===== config.mk =====
export PLATFORM = asap7
export DESIGN_NAME = branch_predict_unit
export DESIGN_NICKNAME = d
export VERILOG_FILES = /design/src/rtl/branch_pkg.sv /design/src/rtl/branch_cond_eval.sv /design/src/rtl/branch_predict_unit.sv
export SDC_FILE = /design/constraint.sdc
export NUM_CORES = 1
export LEC_CHECK = 0
export BUFFER_PORTS_ARGS = -buffer_cell BUFx2_ASAP7_75t_R
export CAP_MARGIN = 20
export CORE_MARGIN = 1.5
export CORE_UTILIZATION = 35
export CORNER = WC
export DETAILED_ROUTE_END_ITERATION = 10
export HOLD_SLACK_MARGIN = 12.0
export SLEW_MARGIN = 25
export SYNTH_ARGS = -nofsm -noshare
export SYNTH_HDL_FRONTEND = slang
export SYNTH_HIERARCHICAL = 1
export SYNTH_MINIMUM_KEEP_SIZE = 0
export SYNTH_SLANG_ARGS = --single-unit

===== constraint.sdc =====
# times in ps, capacitances in fF
create_clock -name clk -period 840 [get_ports clk]
set_input_delay 168 -clock clk [delete_from_list [all_inputs] [get_ports clk]]
set_output_delay 168 -clock clk [all_outputs]
set_load 0.5 [all_outputs]

===== src/rtl/branch_pkg.sv =====
// Shared types and helpers for the branch prediction unit: branch type codes,
// 2-bit BHT counter states and the saturating counter step function.
package branch_pkg;

  typedef enum logic [2:0] {
    BR_NONE = 3'd0,
    BR_BEQ  = 3'd1,
    BR_BNE  = 3'd2,
    BR_BLT  = 3'd3,
    BR_BGE  = 3'd4,
    BR_BLTU = 3'd5,
    BR_BGEU = 3'd6,
    BR_RSVD = 3'd7
  } branch_type_t;

  typedef enum logic [1:0] {
    SNT = 2'b00,
    WNT = 2'b01,
    WT  = 2'b10,
    ST  = 2'b11
  } bht_state_t;

  // One step of a 2-bit saturating counter toward the resolved outcome.
  function automatic bht_state_t bht_next(input bht_state_t cur, input logic taken);
    bht_state_t nxt;
    nxt = cur;
    case (cur)
      SNT:     nxt = taken ? WNT : SNT;
      WNT:     nxt = taken ? WT  : SNT;
      WT:      nxt = taken ? ST  : WNT;
      ST:      nxt = taken ? ST  : WT;
      default: nxt = WNT;
    endcase
    return nxt;
  endfunction

endpackage


===== src/rtl/branch_cond_eval.sv =====
// Combinational branch condition evaluation from the ALU subtract flags.
// Also reports whether the type code names a real conditional branch.
module branch_cond_eval
  import branch_pkg::*;
(
  input  branch_type_t branch_type,
  input  logic         zero_flag,
  input  logic         neg_flag,
  input  logic         ovf_flag,
  input  logic         carry_flag,
  output logic         cond_taken,
  output logic         is_branch
);

  // Decode the branch type and pick the matching flag expression.
  always_comb begin
    cond_taken = 1'b0;
    is_branch  = 1'b1;
    case (branch_type)
      BR_BEQ:  cond_taken = zero_flag;
      BR_BNE:  cond_taken = ~zero_flag;
      BR_BLT:  cond_taken = neg_flag ^ ovf_flag;
      BR_BGE:  cond_taken = ~(neg_flag ^ ovf_flag);
      BR_BLTU: cond_taken = ~carry_flag;
      BR_BGEU: cond_taken = carry_flag;
      BR_NONE: begin
        cond_taken = 1'b0;
        is_branch  = 1'b0;
      end
      default: begin
        cond_taken = 1'b0;
        is_branch  = 1'b0;
      end
    endcase
  end

endmodule


===== src/rtl/branch_predict_unit.sv =====
// Bimodal branch predictor: a table of 2-bit saturating counters indexed by
// PC word bits, a combinational lookup port, a registered resolve port and
// saturating statistics counters.
module branch_predict_unit
  import branch_pkg::*;
#(
  parameter int XLEN     = 32,
  parameter int IDX_BITS = 4,
  parameter int CNT_W    = 16
) (
  input  logic             clk,
  input  logic             nrst,
  input  logic [XLEN-1:0]  pred_pc,
  output logic             pred_taken,
  input  logic             res_valid,
  input  logic [XLEN-1:0]  res_pc,
  input  logic [2:0]       branch_type,
  input  logic             res_pred_taken,
  input  logic             ALU_zero_flag,
  input  logic             ALU_neg_flag,
  input  logic             ALU_ovf_flag,
  input  logic             ALU_carry_flag,
  input  logic             stats_clear,
  output logic             out_valid,
  output logic             b_out,
  output logic             mispredict,
  output logic [CNT_W-1:0] branch_count,
  output logic [CNT_W-1:0] mispredict_count
);

  localparam int               DEPTH   = 1 << IDX_BITS;
  localparam logic [CNT_W-1:0] CNT_MAX = {CNT_W{1'b1}};
  localparam logic [CNT_W-1:0] CNT_ONE = {{(CNT_W-1){1'b0}}, 1'b1};

  bht_state_t          bht [DEPTH];
  logic [IDX_BITS-1:0] pred_idx;
  logic [IDX_BITS-1:0] res_idx;
  logic [1:0]          pred_entry;
  branch_type_t        btype;
  logic                cond_taken;
  logic                is_branch;
  logic                real_resolve;
  logic                res_mispredict;
  logic [CNT_W-1:0]    branch_count_next;
  logic [CNT_W-1:0]    mispredict_count_next;
  logic                unused_pc_bits;

  // Byte offset and upper PC bits do not take part in indexing.
  assign unused_pc_bits = ^{pred_pc[XLEN-1:IDX_BITS+2], pred_pc[1:0],
                            res_pc[XLEN-1:IDX_BITS+2], res_pc[1:0]};

  assign pred_idx = pred_pc[IDX_BITS+1:2];
  assign res_idx  = res_pc[IDX_BITS+1:2];
  assign btype    = branch_type_t'(branch_type);

  // Lookup reads the stored entry directly, so a same-cycle update is not seen.
  assign pred_entry = bht[pred_idx];
  assign pred_taken = pred_entry[1];

  branch_cond_eval u_cond (
    .branch_type (btype),
    .zero_flag   (ALU_zero_flag),
    .neg_flag    (ALU_neg_flag),
    .ovf_flag    (ALU_ovf_flag),
    .carry_flag  (ALU_carry_flag),
    .cond_taken  (cond_taken),
    .is_branch   (is_branch)
  );

  assign real_resolve   = res_valid & is_branch;
  assign res_mispredict = real_resolve & (cond_taken ^ res_pred_taken);

  // Table update: reset every entry to weakly-not-taken, else train on real resolves.
  always_ff @(posedge clk) begin
    if (!nrst) begin
      for (int i = 0; i < DEPTH; i++) begin
        bht[i] <= WNT;
      end
    end else if (real_resolve) begin
      bht[res_idx] <= bht_next(bht[res_idx], cond_taken);
    end
  end

  // Resolve result register; non-branch resolves report valid with zero outcome.
  always_ff @(posedge clk) begin
    if (!nrst) begin
      out_valid  <= 1'b0;
      b_out      <= 1'b0;
      mispredict <= 1'b0;
    end else begin
      out_valid  <= res_valid;
      b_out      <= real_resolve & cond_taken;
      mispredict <= res_mispredict;
    end
  end

  // Statistics next-state: clear wins over increment, increments saturate.
  always_comb begin
    branch_count_next     = branch_count;
    mispredict_count_next = mispredict_count;
    if (stats_clear) begin
      branch_count_next     = {CNT_W{1'b0}};
      mispredict_count_next = {CNT_W{1'b0}};
    end else begin
      if (real_resolve && (branch_count != CNT_MAX)) begin
        branch_count_next = branch_count + CNT_ONE;
      end else begin
        branch_count_next = branch_count;
      end
      if (res_mispredict && (mispredict_count != CNT_MAX)) begin
        mispredict_count_next = mispredict_count + CNT_ONE;
      end else begin
        mispredict_count_next = mispredict_count;
      end
    end
  end

  // Statistics counter registers.
  always_ff @(posedge clk) begin
    if (!nrst) begin
      branch_count     <= {CNT_W{1'b0}};
      mispredict_count <= {CNT_W{1'b0}};
    end else begin
      branch_count     <= branch_count_next;
      mispredict_count <= mispredict_count_next;
    end
  end

endmodule


### Word level (Yosys, flattened, before mapping)

Memory sizes are Yosys's and may differ from the RTL's.
Cells that the tools add are included.

* equal/unequal tests: 11
* muxes and demuxes: 16
* $add $sub $neg: 2
* bitwise operators: 9
* reduce and logical (&&, ||, !) cells: 6

Operators by type and width (count)
* $add A16 B1 Y16 const B: 2
* $ne A16 B16 Y1 const B: 2
* $mux W2: 5
* $eq A3 B3 Y1 const B: 3
* $mux W1: 8
* $pmux W2 S4: 1
* $eq A3 B2 Y1 const B: 2
* $pmux W1 S6: 1
* $reduce_or A6 Y1: 1
* $eq A2 B2 Y1 const B: 2
* $mux W4: 1
* $not A1 Y1: 4
* $reduce_or A2 Y1: 2
* $and A1 B1 Y1: 3
* $eq A3 B1 Y1 const B: 1
* $eq A2 B1 Y1 const B: 1
* $logic_and A1 B1 Y1: 2
* $logic_not A2 Y1: 1
* $xor A1 B1 Y1: 2

* bits in writable memories: 32
* memories: 1
* input port bits: 76
* register bits after elaboration: 35
* logic and storage cells: 50
* output and inout port bits: 36

Memories
* bht: depth 16, width 2, read ports 2, clocked after memory_dff 0, write ports 16, line branch_predict_unit.sv:35 `bht_state_t bht [DEPTH];`

### Logic depth before layout (Yosys ltp)

Gate-level depths: netlist of the first run.

* depth after elaboration: 9
* depth in mapped cells: 11
* depth with buffers taken out: 10

### Hierarchy

The synthesis of the first run kept the hierarchy.

Modules (own cells, without submodules)
* branch_predict_unit: cells each 450, times used 1, area each 53.232 µm²
* branch_cond_eval: cells each 16, times used 1, area each 1.589 µm²

### Worst setup path after synthesis of the first run

No wires, ideal clock.

* kind: input to register
* start: input port branch_type[2]
* end: register mispredict_count[15]
* cell stages on the path: 11
* arrival: 660.0 ps
* setup slack: 150.1 ps
* data required time: 810.1 ps
* library setup time: 29.9 ps
* cell sequence: INVx1 > OA211x2 > AOI21x1 > OA211x2 > BUFx6f > XNOR2x2 > OR4x1 > OR4x2 > OR4x2 > OR2x2 > AOI21x1

RTL lines
* from (decl): line branch_predict_unit.sv:17 `input logic [2:0] branch_type,`
* $eq A3 B3 Y1, or another cell as far along: line branch_cond_eval.sv:19 `case (branch_type)`
* $pmux W1 S6 (*): line branch_cond_eval.sv:19
* via cond_taken: line branch_predict_unit.sv:40 `logic cond_taken;`
* $xor A1 B1 Y1 (*): line branch_predict_unit.sv:71 `assign res_mispredict = real_resolve & (cond_taken ^ res_pred_taken);`
* $and A1 B1 Y1 (*): line branch_predict_unit.sv:71
* $logic_and A1 B1 Y1 (*): line branch_predict_unit.sv:110 `if (res_mispredict && (mispredict_count != CNT_MAX)) begin`
* to (signal assigned): line branch_predict_unit.sv:122 `mispredict_count <= {CNT_W{1'b0}};`
* to (signal assigned): line branch_predict_unit.sv:125 `mispredict_count <= mispredict_count_next;`
* to (decl): line branch_predict_unit.sv:28 `output logic [CNT_W-1:0] mispredict_count`

The timed path passes the listed nets; every way through them passes the cells marked *.
A chain may end at the register's enable or synchronous reset.

### Final worst setup path of the first run

* start: input port branch_type[0]
* end: register mispredict_count[15]

The elaborated chain is that of the path after synthesis.

==> metrics.md, run 1 <==
| Metric | Value |
|---|---|
| Outcome | finished, final reports clean |
| CTS Buffer Depth | 2 |
| Fmax | 1550 MHz |
| Crit-path max FO | 6 |
| DIE WIDTH | around 16 µm |
| Placed Instance Area | 59.9 µm² |
| Clk slew on worst S/H paths | approximately 43 ps |
| Max_cap viols | 0 |
| Core area | ~150 µm² |
| Synth area leaders | DFFHQNx1, NAND2x1, INVx1 |
| Slew @ Worst Pin | approximately 220 ps |
| Hold depth | 1 |
| # placed instances | around 590 |
| Fin. Hold Viols | 0 |
| Vias/cell | between 6 and 7 |
| Count of final setup violators | 0 |
| Clock Latency Late Sink | around 96 ps |
| Top Ports | ~110 |
| Fin cells | around 610 |
| Crit path depth | 11 |
| Worst min path class | flip-flop to flip-flop |
| Mapped Cells | around 470 |
| Synth Cell Area | 54.8 µm² |
| Vias in the first global route | 3,722 |
| Peak VDD IR | between 0.0009 and 0.001 V |
| Clock sink count | 67 |
| DRT Pass-1 Iters | 4 |
| Worst Path Buf+Inv | 1 |
| Commonest non-fill, non-tap cell in the layout | INVx1 |
| Num CTS Buffers | 9 |
| PostCTS Resize Cnt | 0 |
| Worst-case headroom to the max-slew limit | 32.1% |
| Seq/Total Area, Yosys | a little over a third |
| Yosys reg bits | 67 |
| CTS tree | done |
| Final Skew | approximately 7 ps |
| Antenna diode count | 0 |
| Unique cell type count in the Yosys netlist | 32 |
| Syn_area_per_cell | 0.118 µm² |
| Syn_nets | 542 |
| Largest stage delay on the critical path | ~87 ps |
| Port Buf Inserts | 55 |
| Vias | 3,912 |
| Req. time, crit path | approximately 910 ps |
| CP Launch Type | input pin |
| Crit share post-route | 76.6% |
| Crit-path cells | BUFx2, NAND2x1, OA211x2, AOI21x1, OA211x2, XNOR2x2, OR4x1, OR4x2, OR4x2, OR2x2, AOI21x1 |
| CP Class | input pin to flip-flop |
| Leading area contributor after synthesis | DFFHQNx1 |
| Gr ovfl total | 0 |
| Placer's final routability congestion estimate | 0.510 |
| Routed WL per cell | between 1.5 and 2 µm |
| Ys flop type | DFFHQNx1 |
| Hpwl dp | ~800 µm |
| XOR/XNOR Fraction of Synth Area | around 4.4% |
| R2R depth | 6 |
| Clock root buffer | BUFx4 |
| Final WL | about 1100 µm |
| Fin Setup TNS | 0 ps |
| Design area | 62.8 µm² |
| Initial Util | a little over a third |
| # DRC | 0 |
| Crit path DAT | 715 ps |
| H-Tree Depth | 3 |
| Main combinational cell family by area after synthesis | simple AND/OR/NAND/NOR gates |
| Minimum clock period | 644 ps |
| Hold Buf Count CTS | 0 |
| Setup ws final | 196 ps |
| Synth warnings | 33 |
| Most frequent cells in the layout | INVx1, DFFHQNx1, BUFx2 |
| Top cell family by delay on the critical path | simple AND/OR/NAND/NOR gates |
| Die H | 15.5 µm |
| Nets@finish | 589 |
| PwrDens | approximately 2500 mW/mm² |
| Post-route ant nets | 0 |
| RSZ-0062 raised after global routing | false |
| Crit-path slowest cell | OR4x2 |
| Overall routing resource usage | between 5 and 6% |
| Share of cells above drive strength 1 | around 33% |
| Area fraction in and, or, nand and nor cells after synthesis | about 30% |
| Leakage power | between 700 and 800 nW |
| Layout area overhead | 14.6% |
| Top-area cell type share of the netlist area | around 36% |
| Drt initial violations | a little under 60 |
| DIE AREA | between 200 and 250 µm² |
| Post-synth ARST share | 0% |
| Max-slew violations | 0 |
| Compound-gate portion of the synthesized area | between 10% and 20% |
| First-pass GRT wire length | 1730 µm |
| Post-place setup slack | 95.3 ps |
| # rows | 45 |
| Setup bufs post-CTS | 0 |
| Largest net degree at the start of global routing | 34 |
| Adder-cell share of the synthesized area | less than 1% |
| Critical path capture point type | flip-flop |
worst reg2reg max path, stage delays in order (launching register included):
cell and delay, ps:
DFFHQNx1 113, OR4x1 74, OR4x1 79, OR4x2 88, OR4x2 84, OR2x2 42
AOI21x1 17
report_power, final:
group	total, mW	switching (mW)	internal, mW
Sequential	0.0759	0.000616	0.0751
Combinational	0.0191	0.0108	0.00777
Clock	0.0639	0.0346	0.0293
Total	0.159	0.0460	0.112
registers in the layout, summed over array words and instances (netlist names):
name / count
bht: 32
mispredict_count: 16
b_out: 1
mispredict: 1
out_valid: 1
branch_count: 16
stage by stage:
| stage | hold WS, ps | total power, mW | utilization, % |
|---|---|---|---|
| finish | 84.4 | 0.159 | 41.5 |
| global route | 88.4 | 0.163 | 41.5 |
| CTS | 84.6 | 0.160 | 41.5 |
| detailed placement | 84.6 | 0.0982 | 39.5 |
| global placement | 83.2 | 0.0978 | 39.3 |
| floorplan | 80.7 | 0.0953 | - |
metal layers:
| metal | wire length [µm] | global-route usage, % | vias up | share of wire [%] |
|---|---|---|---|---|
| M1 | - | - | 1622 | - |
| M2 | 476 | 12.6 | 2091 | 44 |
| M3 | 488 | 10.1 | 158 | 45 |
| M4 | 70 | 1.76 | 41 | 6.5 |
| M5 | 40 | 2.46 | 0 | 3.7 |
| M6 | 0 | 0 | 0 | 0 |
| M7 | 0 | 0 | - | 0 |
final timing paths:
path,from,to,slack [ps]
setup / recovery,branch_type[0],mispredict_count[15],196
hold / removal,mispredict_count[6],mispredict_count[6],84
setup reg to reg,mispredict_count[3],mispredict_count[15],323
hold reg to reg,mispredict_count[6],mispredict_count[6],84
final cells by class:
class                           instances  area (µm²)
Fill cell                             766        88.7
Clock inverter                          6        1.57
Sequential cell                        67        19.5
Clock buffer                           10        1.36
Tap cell                               90        2.62
Multi-Input combinational cell        284        29.3
Timing Repair Buffer                   57        4.30
Inverter                               94        4.16
cells in the mapped netlist, types with 5 or more instances:
cell,number
AND2x2,22
AND3x1,43
AO21x1,20
AOI21x1,8
BUFx2,16
DFFHQNx1,67
INVx1,93
NAND2x1,54
NOR2x1,6
NOR3x1,5
OA211x2,27
OA21x2,18
OAI21x1,9
OR2x2,8
OR3x1,16
OR4x1,9
XNOR2x2,12
cells by family after synthesis:
family                     after synthesis
buffers and inverters                  115
DFF                                     67
AOI/OAI and AO/OA                       92
adders and majority gates                2
and+or+nand+nor                        175
xor gates and xnor gates                15
(Power assumes the default switching activity.)
==> run 2: changes to the inputs <==
Clock period 840 ps to 596 ps, I/O delays scaled along.
==> run 2 against run 1 <==
Against the previous run: register-to-register slack worse by 210 ps; utilization up 0.43 points; non-clock buffer count up 15; sequential share of layout area down 0.32 points; critical path depth unchanged; combinational power up 43%; setup slack worse by 140 ps; final cell count up 2.5%; power up 47%; sequential power up 41%; first-iteration DRC count up 93%; critical path type unchanged; largest power group unchanged; highest routed layer unchanged.
==> metrics.md, run 2 (synthesized netlist as in run 1, its figures left out) <==
| Metric | Value |
|---|---|
| Max_cap viols | 0 |
| Worst min path class | input pin to flip-flop |
| DIE WIDTH | 15.5 µm |
| Final WL | around 1100 µm |
| Nets@finish | ~600 |
| Max-slew violations | 0 |
| # DRC | 0 |
| Initial Util | between 30% and 40% |
| Commonest non-fill, non-tap cell in the layout | INVx1 |
| Worst-case headroom to the max-slew limit | 46.9% |
| Vias/cell | between 6 and 7 |
| Antenna diode count | 0 |
| Setup ws final | ~60 ps |
| Hold Path Origin | res_valid |
| Hold depth | 2 |
| Launching point of the worst reg2reg path | mispredict_count[3] |
| Largest Register | bht |
| RSZ-0062 raised after global routing | false |
| Max reg flops | 32 |
| Layout area overhead | 15.8% |
| Hpwl dp | just over 800 µm |
| Peak VDD IR | 0.00123 V |
| Gr ovfl total | 0 |
| Critical path capture point type | flip-flop |
| Outcome | finished, final reports clean |
| DRT Pass-1 Iters | 3 |
| Crit-path max FO | 3 |
| Post-route ant nets | 0 |
| Crit share post-route | between 90 and 100% |
| Fmax | 1860 MHz |
| Setup bufs post-CTS | 0 |
| Worst reg2reg setup slack | between 100 and 150 ps |
| Slew @ Worst Pin | roughly 170 ps |
| Vias | between 3,000 and 4,000 |
| Crit path DAT | roughly 610 ps |
| Hold Buf Count CTS | 0 |
| Number of fill cells | 804 |
| CTS tree | done |
| Top Ports | 112 |
| H-Tree Depth | 3 |
| Clk slew on worst S/H paths | 37 ps |
| Clock Latency Late Sink | roughly 95 ps |
| CTS Buffer Depth | 2 |
| Endpoint, Worst Hold | out_valid |
| CP Launch Type | input pin |
| PostCTS Resize Cnt | 0 |
| First-pass GRT wire length | around 1800 µm |
| Overall routing resource usage | ~5.7% |
| Count of final setup violators | 0 |
| Largest net degree at the start of global routing | 34 |
| Num CTS Buffers | 9 |
| Routed WL per cell | ~1.7 µm |
| Total power draw | between 200 and 250 µW |
| Vias in the first global route | around 3,900 |
| PwrDens | around 3700 mW/mm² |
| Final Skew | between 7 and 8 ps |
| Post-place setup slack | -41.1 ps |
| Core area | approximately 150 µm² |
| Die H | roughly 16 µm |
| Fin. Hold Viols | 0 |
| Design area | ~63 µm² |
| Minimum clock period | between 500 and 600 ps |
| Crit Reg-Reg Endpoint | mispredict_count[15] |
| Req. time, crit path | between 600 and 700 ps |
| Drt initial violations | about 110 |
| R2R depth | 6 |
| DIE AREA | about 240 µm² |
| Most frequent cells in the layout | INVx1, BUFx2, DFFHQNx1 |
| Placer's final routability congestion estimate | between 0.5 and 0.6 |
| Placed Instance Area | just over 60 µm² |
| Largest regs | bht x32, branch_count x16, mispredict_count x16 |
| Clock root buffer | BUFx4 |
| Clock sink count | between 60 and 70 |
| Multi-input gate area | 29.3 µm² |
| # rows | 45 |
| CP Class | input pin to flip-flop |
| Port Buf Inserts | 55 |
| Leakage power | slightly above 800 nW |
| FF+latch area | between 15 and 20 µm² |
| Share of cells above drive strength 1 | between 30% and 40% |
run 2: worst max-delay path by stage:
stage | slack (ps) | depth (start not counted) | from | end
floorplan | -36 | 11 | branch_type[0] | mispredict_count[15]
global placement | -40 | 11 | branch_type[0] | mispredict_count[15]
detailed placement | -41 | 11 | branch_type[0] | mispredict_count[15]
CTS | 63 | 11 | branch_type[0] | mispredict_count[15]
global route | 52 | 6 | bht[3][1] | pred_taken
finish | 60 | 11 | branch_type[0] | mispredict_count[15]
run 2: cell type report:
| type | count | share of cell area [%] |
|---|---|---|
| clock buffers | 12 | 3.15 |
| repair buffers | 72 | 8.54 |
| clock inverters | 4 | 0.643 |
| well taps | 90 | 4.13 |
| flip-flops and latches | 67 | 30.8 |
| inverters | 94 | 6.54 |
| multi-input cells | 284 | 46.2 |
run 2: worst max-delay path: stages:
cell and delay [ps]:
BUFx2 30, NAND2x2 14, OA211x2 56, AOI21x1 19
OA211x2 45, XNOR2x2 55, OR4x1 58, OR4x2 71
OR4x2 80, OR2x2 41, AOI21x1 17
run 2: stage by stage:
stage | instances | setup TNS [ps] | util (%) | hold WS, ps
after global routing | 623 | 0 | 41.9 | 49.8
after floorplan | 466 | -62.5 | - | 80.7
after detailed placement | 607 | -222 | 40.3 | 84.9
final | 623 | 0 | 41.9 | 57.3
after global placement | 607 | -210 | 40.3 | 84.2
after CTS | 623 | 0 | 41.9 | 53.2
run 2: power by group:
| part | total (mW) | leakage (nW) | switching (mW) | internal [mW] |
|---|---|---|---|---|
| registers | 0.107 | 182 | 0.000855 | 0.106 |
| logic | 0.0274 | 594 | 0.0150 | 0.0118 |
| clock network | 0.0990 | 46.0 | 0.0425 | 0.0565 |
| total | 0.233 | 823 | 0.0584 | 0.174 |
run 2: metal layers:
layer	vias up	GRT usage [%]	wire length (µm)
M1	1652	-	-
M2	2104	12.2	440
M3	148	11.0	522
M4	45	1.60	64
M5	0	2.73	48
M6	0	0	0
M7	-	0	0
